### src/rtl/dac_mux_pkg.sv
// Shared types, default timing and width helpers for the DAC/mux serial driver.
// Defaults are sized for the ZCU102 system clock.
package dac_mux_pkg;

  typedef enum logic [2:0] {
    ST_IDLE,
    ST_SHIFT,
    ST_GAP,
    ST_LOAD,
    ST_SETTLE,
    ST_STROBE,
    ST_CLEAR
  } dac_state_t;

  localparam int DEF_DATA_W     = 12;
  localparam int DEF_N_CH       = 8;
  localparam int DEF_HALF_CYC   = 2;
  localparam int DEF_LD_CYC     = 2;
  localparam int DEF_SETTLE_CYC = 128;
  localparam int DEF_MUX_CYC    = 2;
  localparam int DEF_CLR_CYC    = 2;

  // SCLK-high cycles after the last rising edge, giving LD setup time
  localparam int GAP_CYC = 2;

  function automatic int ch_width(input int n);
    return (n > 1) ? $clog2(n) : 1;
  endfunction

  // Width of a down-counter that is loaded with max_val-1
  function automatic int cnt_width(input int max_val);
    return (max_val > 1) ? $clog2(max_val) : 1;
  endfunction

  function automatic int imax(input int a, input int b);
    return (a > b) ? a : b;
  endfunction

endpackage

### src/rtl/dac_serial_shifter.sv
// MSB-first serial shifter: SCLK low for HALF_CYC then high for HALF_CYC per bit,
// SDI changes on entry to the low phase. o_done flags the final cycle of the last bit.
module dac_serial_shifter
  import dac_mux_pkg::*;
#(
  parameter int DATA_W   = DEF_DATA_W,
  parameter int HALF_CYC = DEF_HALF_CYC
) (
  input  logic              clk,
  input  logic              reset,
  input  logic              i_start,
  input  logic              i_sdi_clr,
  input  logic [DATA_W-1:0] i_data,
  output logic              o_sclk,
  output logic              o_sdi,
  output logic              o_done
);

  localparam int HC_W  = cnt_width(HALF_CYC);
  localparam int BIT_W = cnt_width(DATA_W);
  localparam logic [HC_W-1:0]  HC_LAST  = HC_W'(HALF_CYC - 1);
  localparam logic [BIT_W-1:0] BIT_LAST = BIT_W'(DATA_W - 1);

  logic              r_active;
  logic              r_high;
  logic              r_sclk;
  logic              r_sdi;
  logic [DATA_W-1:0] r_shreg;
  logic [HC_W-1:0]   r_half_cnt;
  logic [BIT_W-1:0]  r_bit_cnt;
  logic              w_half_tc;

  assign w_half_tc = (r_half_cnt == '0);
  assign o_done    = r_active && r_high && w_half_tc && (r_bit_cnt == '0);
  assign o_sclk    = r_sclk;
  assign o_sdi     = r_sdi;

  always_ff @(posedge clk or posedge reset) begin
    if (reset) begin
      r_active   <= 1'b0;
      r_high     <= 1'b1;
      r_sclk     <= 1'b1;
      r_sdi      <= 1'b0;
      r_shreg    <= '0;
      r_half_cnt <= '0;
      r_bit_cnt  <= '0;
    end else if (i_start) begin
      r_active   <= 1'b1;
      r_high     <= 1'b0;
      r_sclk     <= 1'b0;
      r_sdi      <= i_data[DATA_W-1];
      r_shreg    <= {i_data[DATA_W-2:0], 1'b0};
      r_half_cnt <= HC_LAST;
      r_bit_cnt  <= BIT_LAST;
    end else if (r_active) begin
      if (!w_half_tc) begin
        r_half_cnt <= r_half_cnt - 1'b1;
      end else if (!r_high) begin
        r_high     <= 1'b1;
        r_sclk     <= 1'b1;
        r_half_cnt <= HC_LAST;
      end else if (r_bit_cnt == '0) begin
        // SCLK parks high and SDI keeps the LSB through the gap
        r_active <= 1'b0;
      end else begin
        r_high     <= 1'b0;
        r_sclk     <= 1'b0;
        r_sdi      <= r_shreg[DATA_W-1];
        r_shreg    <= r_shreg << 1;
        r_bit_cnt  <= r_bit_cnt - 1'b1;
        r_half_cnt <= HC_LAST;
      end
    end else if (i_sdi_clr) begin
      r_sdi <= 1'b0;
    end
  end

endmodule

### src/rtl/dac_mux_serial_driver.sv
// Serial driver for a DAC7611-class DAC feeding an analog mux: shift sample, pulse LD,
// settle, then strobe the one-hot mux select. Also issues requestable CLR pulses.
//
// state     | meaning
// ----------+-----------------------------------------------------
// ST_IDLE   | ready for a sample; pending clear takes priority
// ST_SHIFT  | shifter clocking out the sample MSB-first
// ST_GAP    | SCLK high, SDI holds LSB, LD setup
// ST_LOAD   | dac_ld_n low for LD_CYC
// ST_SETTLE | all pins idle for SETTLE_CYC
// ST_STROBE | mux_sel one-hot for MUX_CYC
// ST_CLEAR  | dac_clr_n low for CLR_CYC
module dac_mux_serial_driver
  import dac_mux_pkg::*;
#(
  parameter int DATA_W     = DEF_DATA_W,
  parameter int N_CH       = DEF_N_CH,
  parameter int HALF_CYC   = DEF_HALF_CYC,
  parameter int LD_CYC     = DEF_LD_CYC,
  parameter int SETTLE_CYC = DEF_SETTLE_CYC,
  parameter int MUX_CYC    = DEF_MUX_CYC,
  parameter int CLR_CYC    = DEF_CLR_CYC
) (
  input  logic                      clk,
  input  logic                      reset,
  input  logic                      in_valid,
  output logic                      in_ready,
  input  logic [DATA_W-1:0]         in_data,
  input  logic [ch_width(N_CH)-1:0] in_ch,
  input  logic                      clr_req,
  output logic                      busy,
  output logic                      dac_sclk,
  output logic                      dac_sdi,
  output logic                      dac_ld_n,
  output logic                      dac_clr_n,
  output logic [N_CH-1:0]           mux_sel
);

  localparam int CH_W  = ch_width(N_CH);
  localparam int T_MAX = imax(imax(imax(GAP_CYC, LD_CYC), imax(SETTLE_CYC, MUX_CYC)), CLR_CYC);
  localparam int CNT_W = cnt_width(T_MAX);

  localparam logic [CNT_W-1:0] GAP_LAST    = CNT_W'(GAP_CYC - 1);
  localparam logic [CNT_W-1:0] LD_LAST     = CNT_W'(LD_CYC - 1);
  localparam logic [CNT_W-1:0] SETTLE_LAST = CNT_W'(SETTLE_CYC - 1);
  localparam logic [CNT_W-1:0] MUX_LAST    = CNT_W'(MUX_CYC - 1);
  localparam logic [CNT_W-1:0] CLR_LAST    = CNT_W'(CLR_CYC - 1);

  dac_state_t       r_state;
  dac_state_t       w_state_nxt;
  logic [CNT_W-1:0] r_cnt;
  logic [CNT_W-1:0] w_cnt_load_val;
  logic             w_cnt_load;
  logic             w_cnt_tc;
  logic             r_pend;
  logic             w_pend_nxt;
  logic [CH_W-1:0]  r_ch;
  logic             w_start;
  logic             w_sdi_clr;
  logic             w_done;
  logic [N_CH-1:0]  w_onehot;

  logic             r_ready;
  logic             r_busy;
  logic             r_ld_n;
  logic             r_clr_n;
  logic [N_CH-1:0]  r_mux;
  logic             w_sclk;
  logic             w_sdi;

  dac_serial_shifter #(
    .DATA_W   (DATA_W),
    .HALF_CYC (HALF_CYC)
  ) u_shifter (
    .clk       (clk),
    .reset     (reset),
    .i_start   (w_start),
    .i_sdi_clr (w_sdi_clr),
    .i_data    (in_data),
    .o_sclk    (w_sclk),
    .o_sdi     (w_sdi),
    .o_done    (w_done)
  );

  assign w_cnt_tc  = (r_cnt == '0);
  assign in_ready  = r_ready;
  assign busy      = r_busy;
  assign dac_sclk  = w_sclk;
  assign dac_sdi   = w_sdi;
  assign dac_ld_n  = r_ld_n;
  assign dac_clr_n = r_clr_n;
  assign mux_sel   = r_mux;

  // Out-of-range channel indices match no bit and leave the mux dark
  always_comb begin
    w_onehot = '0;
    for (int i = 0; i < N_CH; i++) begin
      if (r_ch == CH_W'(i)) w_onehot[i] = 1'b1;
    end
  end

  always_ff @(posedge clk or posedge reset) begin
    if (reset) begin
      r_state <= ST_IDLE;
      r_cnt   <= '0;
      r_pend  <= 1'b0;
      r_ch    <= '0;
    end else begin
      r_state <= w_state_nxt;
      r_pend  <= w_pend_nxt;
      if (w_cnt_load) r_cnt <= w_cnt_load_val;
      else if (!w_cnt_tc) r_cnt <= r_cnt - 1'b1;
      if (w_start) r_ch <= in_ch;
    end
  end

  always_comb begin
    w_state_nxt    = r_state;
    w_cnt_load     = 1'b0;
    w_cnt_load_val = '0;
    w_start        = 1'b0;
    w_sdi_clr      = 1'b0;
    w_pend_nxt     = r_pend | (clr_req && (r_state != ST_IDLE));
    case (r_state)
      ST_IDLE: begin
        if (r_pend || clr_req) begin
          w_state_nxt    = ST_CLEAR;
          w_cnt_load     = 1'b1;
          w_cnt_load_val = CLR_LAST;
          w_pend_nxt     = 1'b0;
        end else if (in_valid && r_ready) begin
          w_state_nxt = ST_SHIFT;
          w_start     = 1'b1;
        end
      end
      ST_SHIFT: begin
        if (w_done) begin
          w_state_nxt    = ST_GAP;
          w_cnt_load     = 1'b1;
          w_cnt_load_val = GAP_LAST;
        end
      end
      ST_GAP: begin
        if (w_cnt_tc) begin
          w_state_nxt    = ST_LOAD;
          w_cnt_load     = 1'b1;
          w_cnt_load_val = LD_LAST;
        end
      end
      ST_LOAD: begin
        if (w_cnt_tc) begin
          w_state_nxt    = ST_SETTLE;
          w_cnt_load     = 1'b1;
          w_cnt_load_val = SETTLE_LAST;
          w_sdi_clr      = 1'b1;
        end
      end
      ST_SETTLE: begin
        if (w_cnt_tc) begin
          w_state_nxt    = ST_STROBE;
          w_cnt_load     = 1'b1;
          w_cnt_load_val = MUX_LAST;
        end
      end
      ST_STROBE: begin
        if (w_cnt_tc) w_state_nxt = ST_IDLE;
      end
      ST_CLEAR: begin
        if (w_cnt_tc) w_state_nxt = ST_IDLE;
      end
      default: w_state_nxt = ST_IDLE;
    endcase
  end

  // Pins are registered from the next state so they line up with the state they belong to
  always_ff @(posedge clk or posedge reset) begin
    if (reset) begin
      r_ready <= 1'b1;
      r_busy  <= 1'b0;
      r_ld_n  <= 1'b1;
      r_clr_n <= 1'b1;
      r_mux   <= '0;
    end else begin
      r_ready <= (w_state_nxt == ST_IDLE) && !w_pend_nxt;
      r_busy  <= (w_state_nxt != ST_IDLE);
      r_ld_n  <= (w_state_nxt != ST_LOAD);
      r_clr_n <= (w_state_nxt != ST_CLEAR);
      r_mux   <= (w_state_nxt == ST_STROBE) ? w_onehot : '0;
    end
  end

endmodule

### config.mk
export PLATFORM = ihp-sg13g2
export DESIGN_NAME = dac_mux_serial_driver
export DESIGN_NICKNAME = d
export VERILOG_FILES = /design/src/rtl/dac_mux_pkg.sv /design/src/rtl/dac_serial_shifter.sv /design/src/rtl/dac_mux_serial_driver.sv
export SDC_FILE = /design/constraint.sdc
export NUM_CORES = 1
export LEC_CHECK = 0
export BUFFER_PORTS_ARGS = -buffer_cell sg13g2_buf_2
export CAP_MARGIN = 25
export CORE_MARGIN = 30
export CORE_UTILIZATION = 56
export CTS_BUF_LIST = sg13g2_buf_4 sg13g2_buf_8 sg13g2_buf_16
export CTS_CLUSTER_DIAMETER = 30
export CTS_CLUSTER_SIZE = 4
export DETAILED_ROUTE_END_ITERATION = 16
export PLACE_DENSITY = 0.85
export SKIP_CTS_REPAIR_TIMING = 1
export SLEW_MARGIN = 25
export SYNTH_ARGS = -nofsm -noshare
export SYNTH_HDL_FRONTEND = slang
export SYNTH_HIERARCHICAL = 1
export SYNTH_SLANG_ARGS = --single-unit
### constraint.sdc
create_clock -name clk -period 1.83 [get_ports clk]
set_clock_uncertainty 0.15 [all_clocks]
set_input_delay 0 -clock clk [delete_from_list [all_inputs] [get_ports clk]]
set_output_delay 0 -clock clk [all_outputs]
set_load 0.03 [all_outputs]
==> results.py, run 1 <==
metrics = {
    "floorplan": {
        "core.rowCount": 22,
        "total_die_area_sq_um": 20800,
        "die_y_microns": 144,
        "core_region_area_sq_um": 6990,
        "tapcell.inserted": 0,
        "floorplan.io_pins": 33,
        "horiz_die_dim_microns": 144,
        "initial_util_pct": 57.0,
    },
    "clock_network": {
        "clock-sinks": 46,
        "cts.htree.levels": 3,
        "tritoncts": "built",
        "clock_path_buffers": 2,
        "skew_pair_late_insertion_delay_ns": 0.22,
        "root_buffer": "sg13g2_buf_4",
        "clock_buffer_count_from_cts": 9,
        "clk_pin_slew_worst_setup_hold_paths_ns": 0.04,
    },
    "global_route": {
        "gr-max-usage-layer": "Metal2",
        "metal2_usage_pct": 10.8,
        "antenna_found_initial": 0,
        "total_routing_resource_utilization_after_global_routing_pct": 4.24,
        "grt_start_max_net_pins": 9,
        "grtUsagemetal4_pct": 0.0637,
        "grt_pass1_vias": 1610,
        "grt_overflow_total": 0,
        "grt_first_pass_wirelength_microns": 10100,
        "gr_layer_usage_metal3_pct": 6.59,
    },
    "placement": {
        "hpwl_microns": 5230,
        "place.port_buffers": 32,
        "gpl.final_weighted_congestion": 0.511,
        "cell_area_after_placement_sq_um": 4350,
    },
    "logic_synthesis": {
        "synth-warning-count": 4,
        "mappedNetlistNets": 223,
        "synth-seq-cells": 46,
        "synthCells": 204,
        "synthFlopType": "sg13g2_dfrbpq_1",
        "share_of_the_synthesized_area_in_the_top_cell_type_pct": 56.6,
        "seq_area_frac_synth_pct": 56.6,
        "netlist_top_cells_count": "sg13g2_dfrbpq_1, sg13g2_mux2_1, sg13g2_a21oi_1, sg13g2_inv_1, sg13g2_o21ai_1",
        "cell_type_contributing_the_most_total_cell_area_after_synthesis": "sg13g2_dfrbpq_1",
        "synth.most_common_cell": "sg13g2_dfrbpq_1",
        "synth_area_per_cell_sq_um": 19.5,
        "synth_cell_types": 31,
        "netlist_area_sq_um": 3980,
        "post_synth_main_area_contributors": "sg13g2_dfrbpq_1, sg13g2_mux2_1, sg13g2_a21oi_1",
    },
    "power_and_ir_drop": {
        "leakagePower_uw": 0.169,
        "vdd_ir_drop_max_mv": 3.21,
        "powerDensity_nw_per_um2": 520,
    },
    "critical_path": {
        "crit_start": "r_cnt[0]",
        "r2r-end": "mux_sel[1]",
        "endpoint_kind": "register",
        "r2r.worst_path.cells": 5,
        "reg_to_reg_critical_path_startpoint": "r_cnt[0]",
        "critical_path.endpoint": "mux_sel[1]",
        "worst-path-max-fanout": 8,
        "timing.critical_path.from_type": "register",
        "critical_setup_path_kind": "register to register",
        "timing.reg2reg.setup_slack_ns": 0.24,
        "critical_path_arrival_ns": 1.51,
        "critPathRequiredTime_ns": 1.75,
    },
    "min_path": {
        "hp-class": "register to register",
    },
    "status": {
        "run_status": "finished clean",
    },
    "drt": {
        "routedWlPerCell_microns": 24.7,
        "drt_pass1_iterations": 4,
        "drc_errors": 0,
        "antenna_violating_nets_post_route": 0,
        "route.vias.total": 1725,
        "route.final.wire_length_microns": 6820,
        "dr.first_iter.drc_count": 103,
        "routed-wl-metal3_microns": 2860,
        "via_per_inst": 6.25,
        "metal4_wirelength_microns": 297,
        "wl_metal2_microns": 3670,
    },
    "timing": {
        "grt_setup_unrepaired": "false",
        "max_slew_violation_count": 0,
        "final_min_period_ns": 1.59,
        "slew-limit-headroom_pct": 84.5,
        "worstMarginPinSlew_ns": 0.389,
        "finalSetupViolCount": 0,
        "hold_violations": 0,
        "drv_fanout": 0,
        "setup_total_negative_slack_ns": 0,
        "fmaxAchievable_mhz": 629,
        "post-route-period-util_pct": 86.9,
    },
    "final_layout": {
        "antenna-diode-count": 0,
        "filler_cell_count": 318,
        "combined_area_of_the_multi_input_logic_cells_sq_um": 1600,
        "layout.nets": 295,
        "layout-drive-gt1-share_pct": 18.5,
        "area_growth_syn_to_layout_pct": 20.2,
        "fin_area_sq_um": 4790,
        "sequential_cell_area_sq_um": 2250,
    },
    "job": {
        "max_cap_viol_count": 0,
    },
}
-- flip-flops by register name, summed over array words and instances, names as in the netlist --
signal,count
busy,1
dac_clr_n,1
dac_ld_n,1
in_ready,1
mux_sel,8
r_ch,3
r_cnt,7
r_pend,1
r_state,3
u_shifter/o_sclk,1
u_shifter/o_sdi,1
u_shifter/r_active,1
u_shifter/r_bit_cnt,4
u_shifter/r_half_cnt,1
u_shifter/r_high,1
u_shifter/r_shreg,11
-- logic make-up after synthesis --
logic type / synth area share, %
buffers and inverters: 3.28
and+or+nand+nor: 19.2
AOI/OAI and AO/OA: 8.33
xor gates and xnor gates: 1.46
muxes: 11.2
DFF: 56.6
-- critical path: stages (launching register included) --
cell and delay, ns:
sg13g2_dfrbpq_1 0.24, sg13g2_nor4_2 0.35, sg13g2_nand2_2 0.20, sg13g2_xnor2_1 0.17
sg13g2_buf_1 0.16, sg13g2_nor4_1 0.17
-- per-stage QoR --
stage | std cells | total power (uW) | setup slack, ns | hold slack (ns) | util, %
6_report | 276 | 2490 | 0.239 | 0.156 | 68.6
5_1_grt | 276 | 2590 | 0.126 | 0.165 | 68.6
4_1_cts | 258 | 2480 | 0.231 | -0.216 | 64.4
3_5_place_dp | 247 | 2100 | 0.253 | 0.0208 | 62.3
3_3_place_gp | 247 | 2080 | 0.336 | 0.0180 | 62.3
2_1_floorplan | 204 | 1960 | 0.430 | -0.0507 | -
-- cell usage in the layout, fill, tap and decap left out, types with 7 or more instances in the layout --
cell type	count
sg13g2_nand2b_1	8
sg13g2_nor2b_1	7
sg13g2_nand3_1	10
sg13g2_dlygate4sd3_1	18
sg13g2_nor3_1	8
sg13g2_nand2_1	7
sg13g2_mux2_1	19
sg13g2_buf_1	16
sg13g2_dfrbpq_1	46
sg13g2_buf_2	32
sg13g2_buf_4	9
sg13g2_a21oi_1	13
sg13g2_inv_1	15
sg13g2_o21ai_1	13
sg13g2_nor2_1	9
-- where the power goes --
group,internal [uW],switching [uW]
Clock,184,199
Combinational,210,278
Sequential,1540,78.9
-- layout make-up --
type                            count  share of cell area (%)
Clock buffer                        9                    2.73
Sequential cell                    46                    47.0
Clock inverter                      2                   0.227
Timing Repair Buffer               67                    15.1
Inverter                           13                    1.48
Multi-Input combinational cell    139                    33.4
-- worst min path at each step --
stage                    startpoint                    to  slack (ns)  cells past startpoint
2_1_floorplan            in_data[0]  u_shifter/r_shreg[1]       -0.05                      2
3_3_place_gp             in_data[0]  u_shifter/r_shreg[1]        0.02                      3
3_5_place_dp             in_data[0]  u_shifter/r_shreg[1]        0.02                      3
4_1_cts                  in_data[0]  u_shifter/r_shreg[1]       -0.22                      3
5_1_grt                  in_data[0]  u_shifter/r_shreg[1]        0.16                      4
6_report       u_shifter/r_shreg[1]  u_shifter/r_shreg[1]        0.16                      2
-- per-layer routing --
metal | share of wire [%] | vias to the layer above
Metal1 | - | 903
Metal2 | 54 | 766
Metal3 | 42 | 56
Metal4 | 4.4 | 0
Metal5 | 0 | -
No activity file was read; power rests on OpenSTA's default activity.
==> run 2, diff against run 1 <==
Settings changed: CORE_UTILIZATION 56 to 39, PLACE_DENSITY 0.85 to 0.64, RECOVER_POWER set to 100.
==> run 2 against run 1 <==
  * Final area fell by 1.1%
  * Utilization fell by 21 points
  * First-iteration DRC count fell by 32%
  * Die area rose by 25%
  * Critical path type unchanged
  * Critical endpoint is now u_shifter/r_shreg[4]
  * Clock power rose by 3%
  * Sequential share of layout area rose by 0.50 points
  * Combinational power fell by 2%
  * Via count fell by 5.2%
==> results.py, run 2 (synthesis gave the netlist of run 1 again) <==
metrics = {
    "drt": {
        "routedWlPerCell_microns": 24.2,
        "wl_metal2_microns": 3630,
        "via_per_inst": 5.90,
        "route.final.wire_length_microns": 6710,
        "metal4_wirelength_microns": 63,
        "drt_pass1_iterations": 4,
        "antenna_violating_nets_post_route": 0,
        "maxUsedRoutingLayer": "Metal4",
        "route.vias.total": 1635,
        "drc_errors": 0,
        "dr.first_iter.drc_count": 70,
        "routed-wl-metal3_microns": 3010,
    },
    "timing": {
        "max_slew_violation_count": 0,
        "post-route-period-util_pct": 85.3,
        "final_min_period_ns": 1.56,
        "grt_setup_unrepaired": "false",
        "finalSetupViolCount": 0,
        "setup_total_negative_slack_ns": 0,
        "fmaxAchievable_mhz": 641,
        "drv_fanout": 0,
        "slew-limit-headroom_pct": 88.4,
        "hold_violations": 0,
        "fin_worst_hold_slack_ns": 0.136,
        "worstMarginPinSlew_ns": 0.291,
    },
    "floorplan": {
        "tapcell.inserted": 0,
        "initial_util_pct": 40.2,
        "floorplan.io_pins": 33,
        "core.rowCount": 26,
        "total_die_area_sq_um": 25900,
        "core_region_area_sq_um": 9910,
        "horiz_die_dim_microns": 161,
        "die_y_microns": 161,
    },
    "critical_path": {
        "timing.critical_path.from_type": "register",
        "critical_setup_path_kind": "register to register",
        "critPathRequiredTime_ns": 1.79,
        "crit_start": "u_shifter/r_active",
        "r2r-end": "u_shifter/r_shreg[4]",
        "timing.reg2reg.setup_slack_ns": 0.27,
        "worst-path-max-fanout": 8,
        "r2r.worst_path.cells": 5,
        "endpoint_kind": "register",
        "reg_to_reg_critical_path_startpoint": "u_shifter/r_active",
        "critical_path_arrival_ns": 1.52,
    },
    "global_route": {
        "total_routing_resource_utilization_after_global_routing_pct": 3.47,
        "grt_first_pass_wirelength_microns": 10100,
        "antenna_found_initial": 0,
        "grt_overflow_total": 0,
        "grt_start_max_net_pins": 9,
        "grt_pass1_vias": 1672,
    },
    "final_layout": {
        "largest_reg_flops": 11,
        "layout.cells.most_common_list": "sg13g2_dfrbpq_1, sg13g2_buf_1, sg13g2_mux2_1, sg13g2_dlygate4sd3_1, sg13g2_buf_2",
        "antenna-diode-count": 0,
        "layout.nets": 296,
        "max_flop_register": "u_shifter/r_shreg",
        "final_core_utilization_pct": 47.8,
        "area_growth_syn_to_layout_pct": 18.9,
        "layout-drive-gt1-share_pct": 11.9,
        "final_common_cell": "sg13g2_dfrbpq_1",
    },
    "job": {
        "max_cap_viol_count": 0,
    },
    "min_path": {
        "hp-class": "register to register",
        "whs_endpoint": "dac_clr_n",
        "holdCritStartpoint": "r_state[0]",
        "worst_hold_path.num_cells": 1,
    },
    "placement": {
        "gpl.final_weighted_congestion": 0.507,
        "place.port_buffers": 32,
        "hpwl_microns": 5070,
    },
    "clock_network": {
        "clk_pin_slew_worst_setup_hold_paths_ns": 0.04,
        "root_buffer": "sg13g2_buf_4",
        "tritoncts": "built",
        "clock_path_buffers": 2,
        "cts.htree.levels": 3,
        "clock-sinks": 46,
        "clock_buffer_count_from_cts": 9,
        "skew_pair_late_insertion_delay_ns": 0.23,
    },
    "power_and_ir_drop": {
        "seq_power_share_pct": 65.0,
        "p_comb_share_pct": 19.2,
        "switching_power_uw": 551,
        "powerDensity_nw_per_um2": 524,
        "swShare_pct": 22.2,
        "vdd_ir_drop_max_mv": 4.20,
        "p_clk_share_pct": 15.8,
        "internal-power_uw": 1930,
        "leakagePower_uw": 0.346,
    },
    "status": {
        "run_status": "finished clean",
    },
}
## run 2: changes by cell type in the layout (fill, tap and decap cells not counted)
cell / previous run / this run
sg13g2_buf_1: 16 / 33
sg13g2_buf_2: 32 / 17
sg13g2_buf_8: 1 / 0
sg13g2_nand2_1: 7 / 8
sg13g2_nand2_2: 1 / 0
sg13g2_nor4_1: 6 / 7
sg13g2_nor4_2: 2 / 1
## run 2: per-layer routing
metal,up-vias,GRT usage (%)
Metal1,909,-
Metal2,713,8.25
Metal3,13,5.87
Metal4,0,0
Metal5,-,0
## run 2: critical path: stages (launching register included)
cell and delay (ns):
sg13g2_dfrbpq_1 0.24, sg13g2_nand2b_1 0.18, sg13g2_nor3_2 0.27, sg13g2_buf_1 0.27, sg13g2_mux2_1 0.22, sg13g2_mux2_1 0.12
## run 2: worst max-delay path by stage
| stage | to | slack [ns] | cells past startpoint |
|---|---|---|---|
| 2_1_floorplan | u_shifter/r_shreg[10] | 0.43 | 5 |
| 3_3_place_gp | r_cnt[1] | 0.30 | 6 |
| 3_5_place_dp | r_cnt[1] | 0.29 | 6 |
| 4_1_cts | r_cnt[1] | 0.27 | 6 |
| 5_1_grt | u_shifter/r_shreg[4] | 0.15 | 5 |
| 6_report | u_shifter/r_shreg[4] | 0.27 | 5 |
## run 2: final cells by class
cell class	count	area, sq um
Inverter	13	70.8
Clock inverter	2	10.9
Multi-Input combinational cell	139	1590
Clock buffer	9	131
Fill cell	590	5170
Sequential cell	46	2250
Timing Repair Buffer	68	688
## run 2: metrics by stage
stage	worst slack, ns	power (uW)	instances	area (sq um)
after floorplan	0.430	1960	204	3980
after global placement	0.298	2100	248	4360
after detailed placement	0.287	2100	248	4360
after CTS	0.272	2490	259	4510
after global routing	0.152	2590	277	4740
final	0.269	2480	277	4740
## run 2: power by group through the flow
stage	registers [uW]	clock network (uW)	logic [uW]
6_report	1610	393	477
3_5_place_dp	1640	0	465
3_3_place_gp	1630	0	468
5_1_grt	1620	439	529
2_1_floorplan	1630	0	333
4_1_cts	1620	408	469
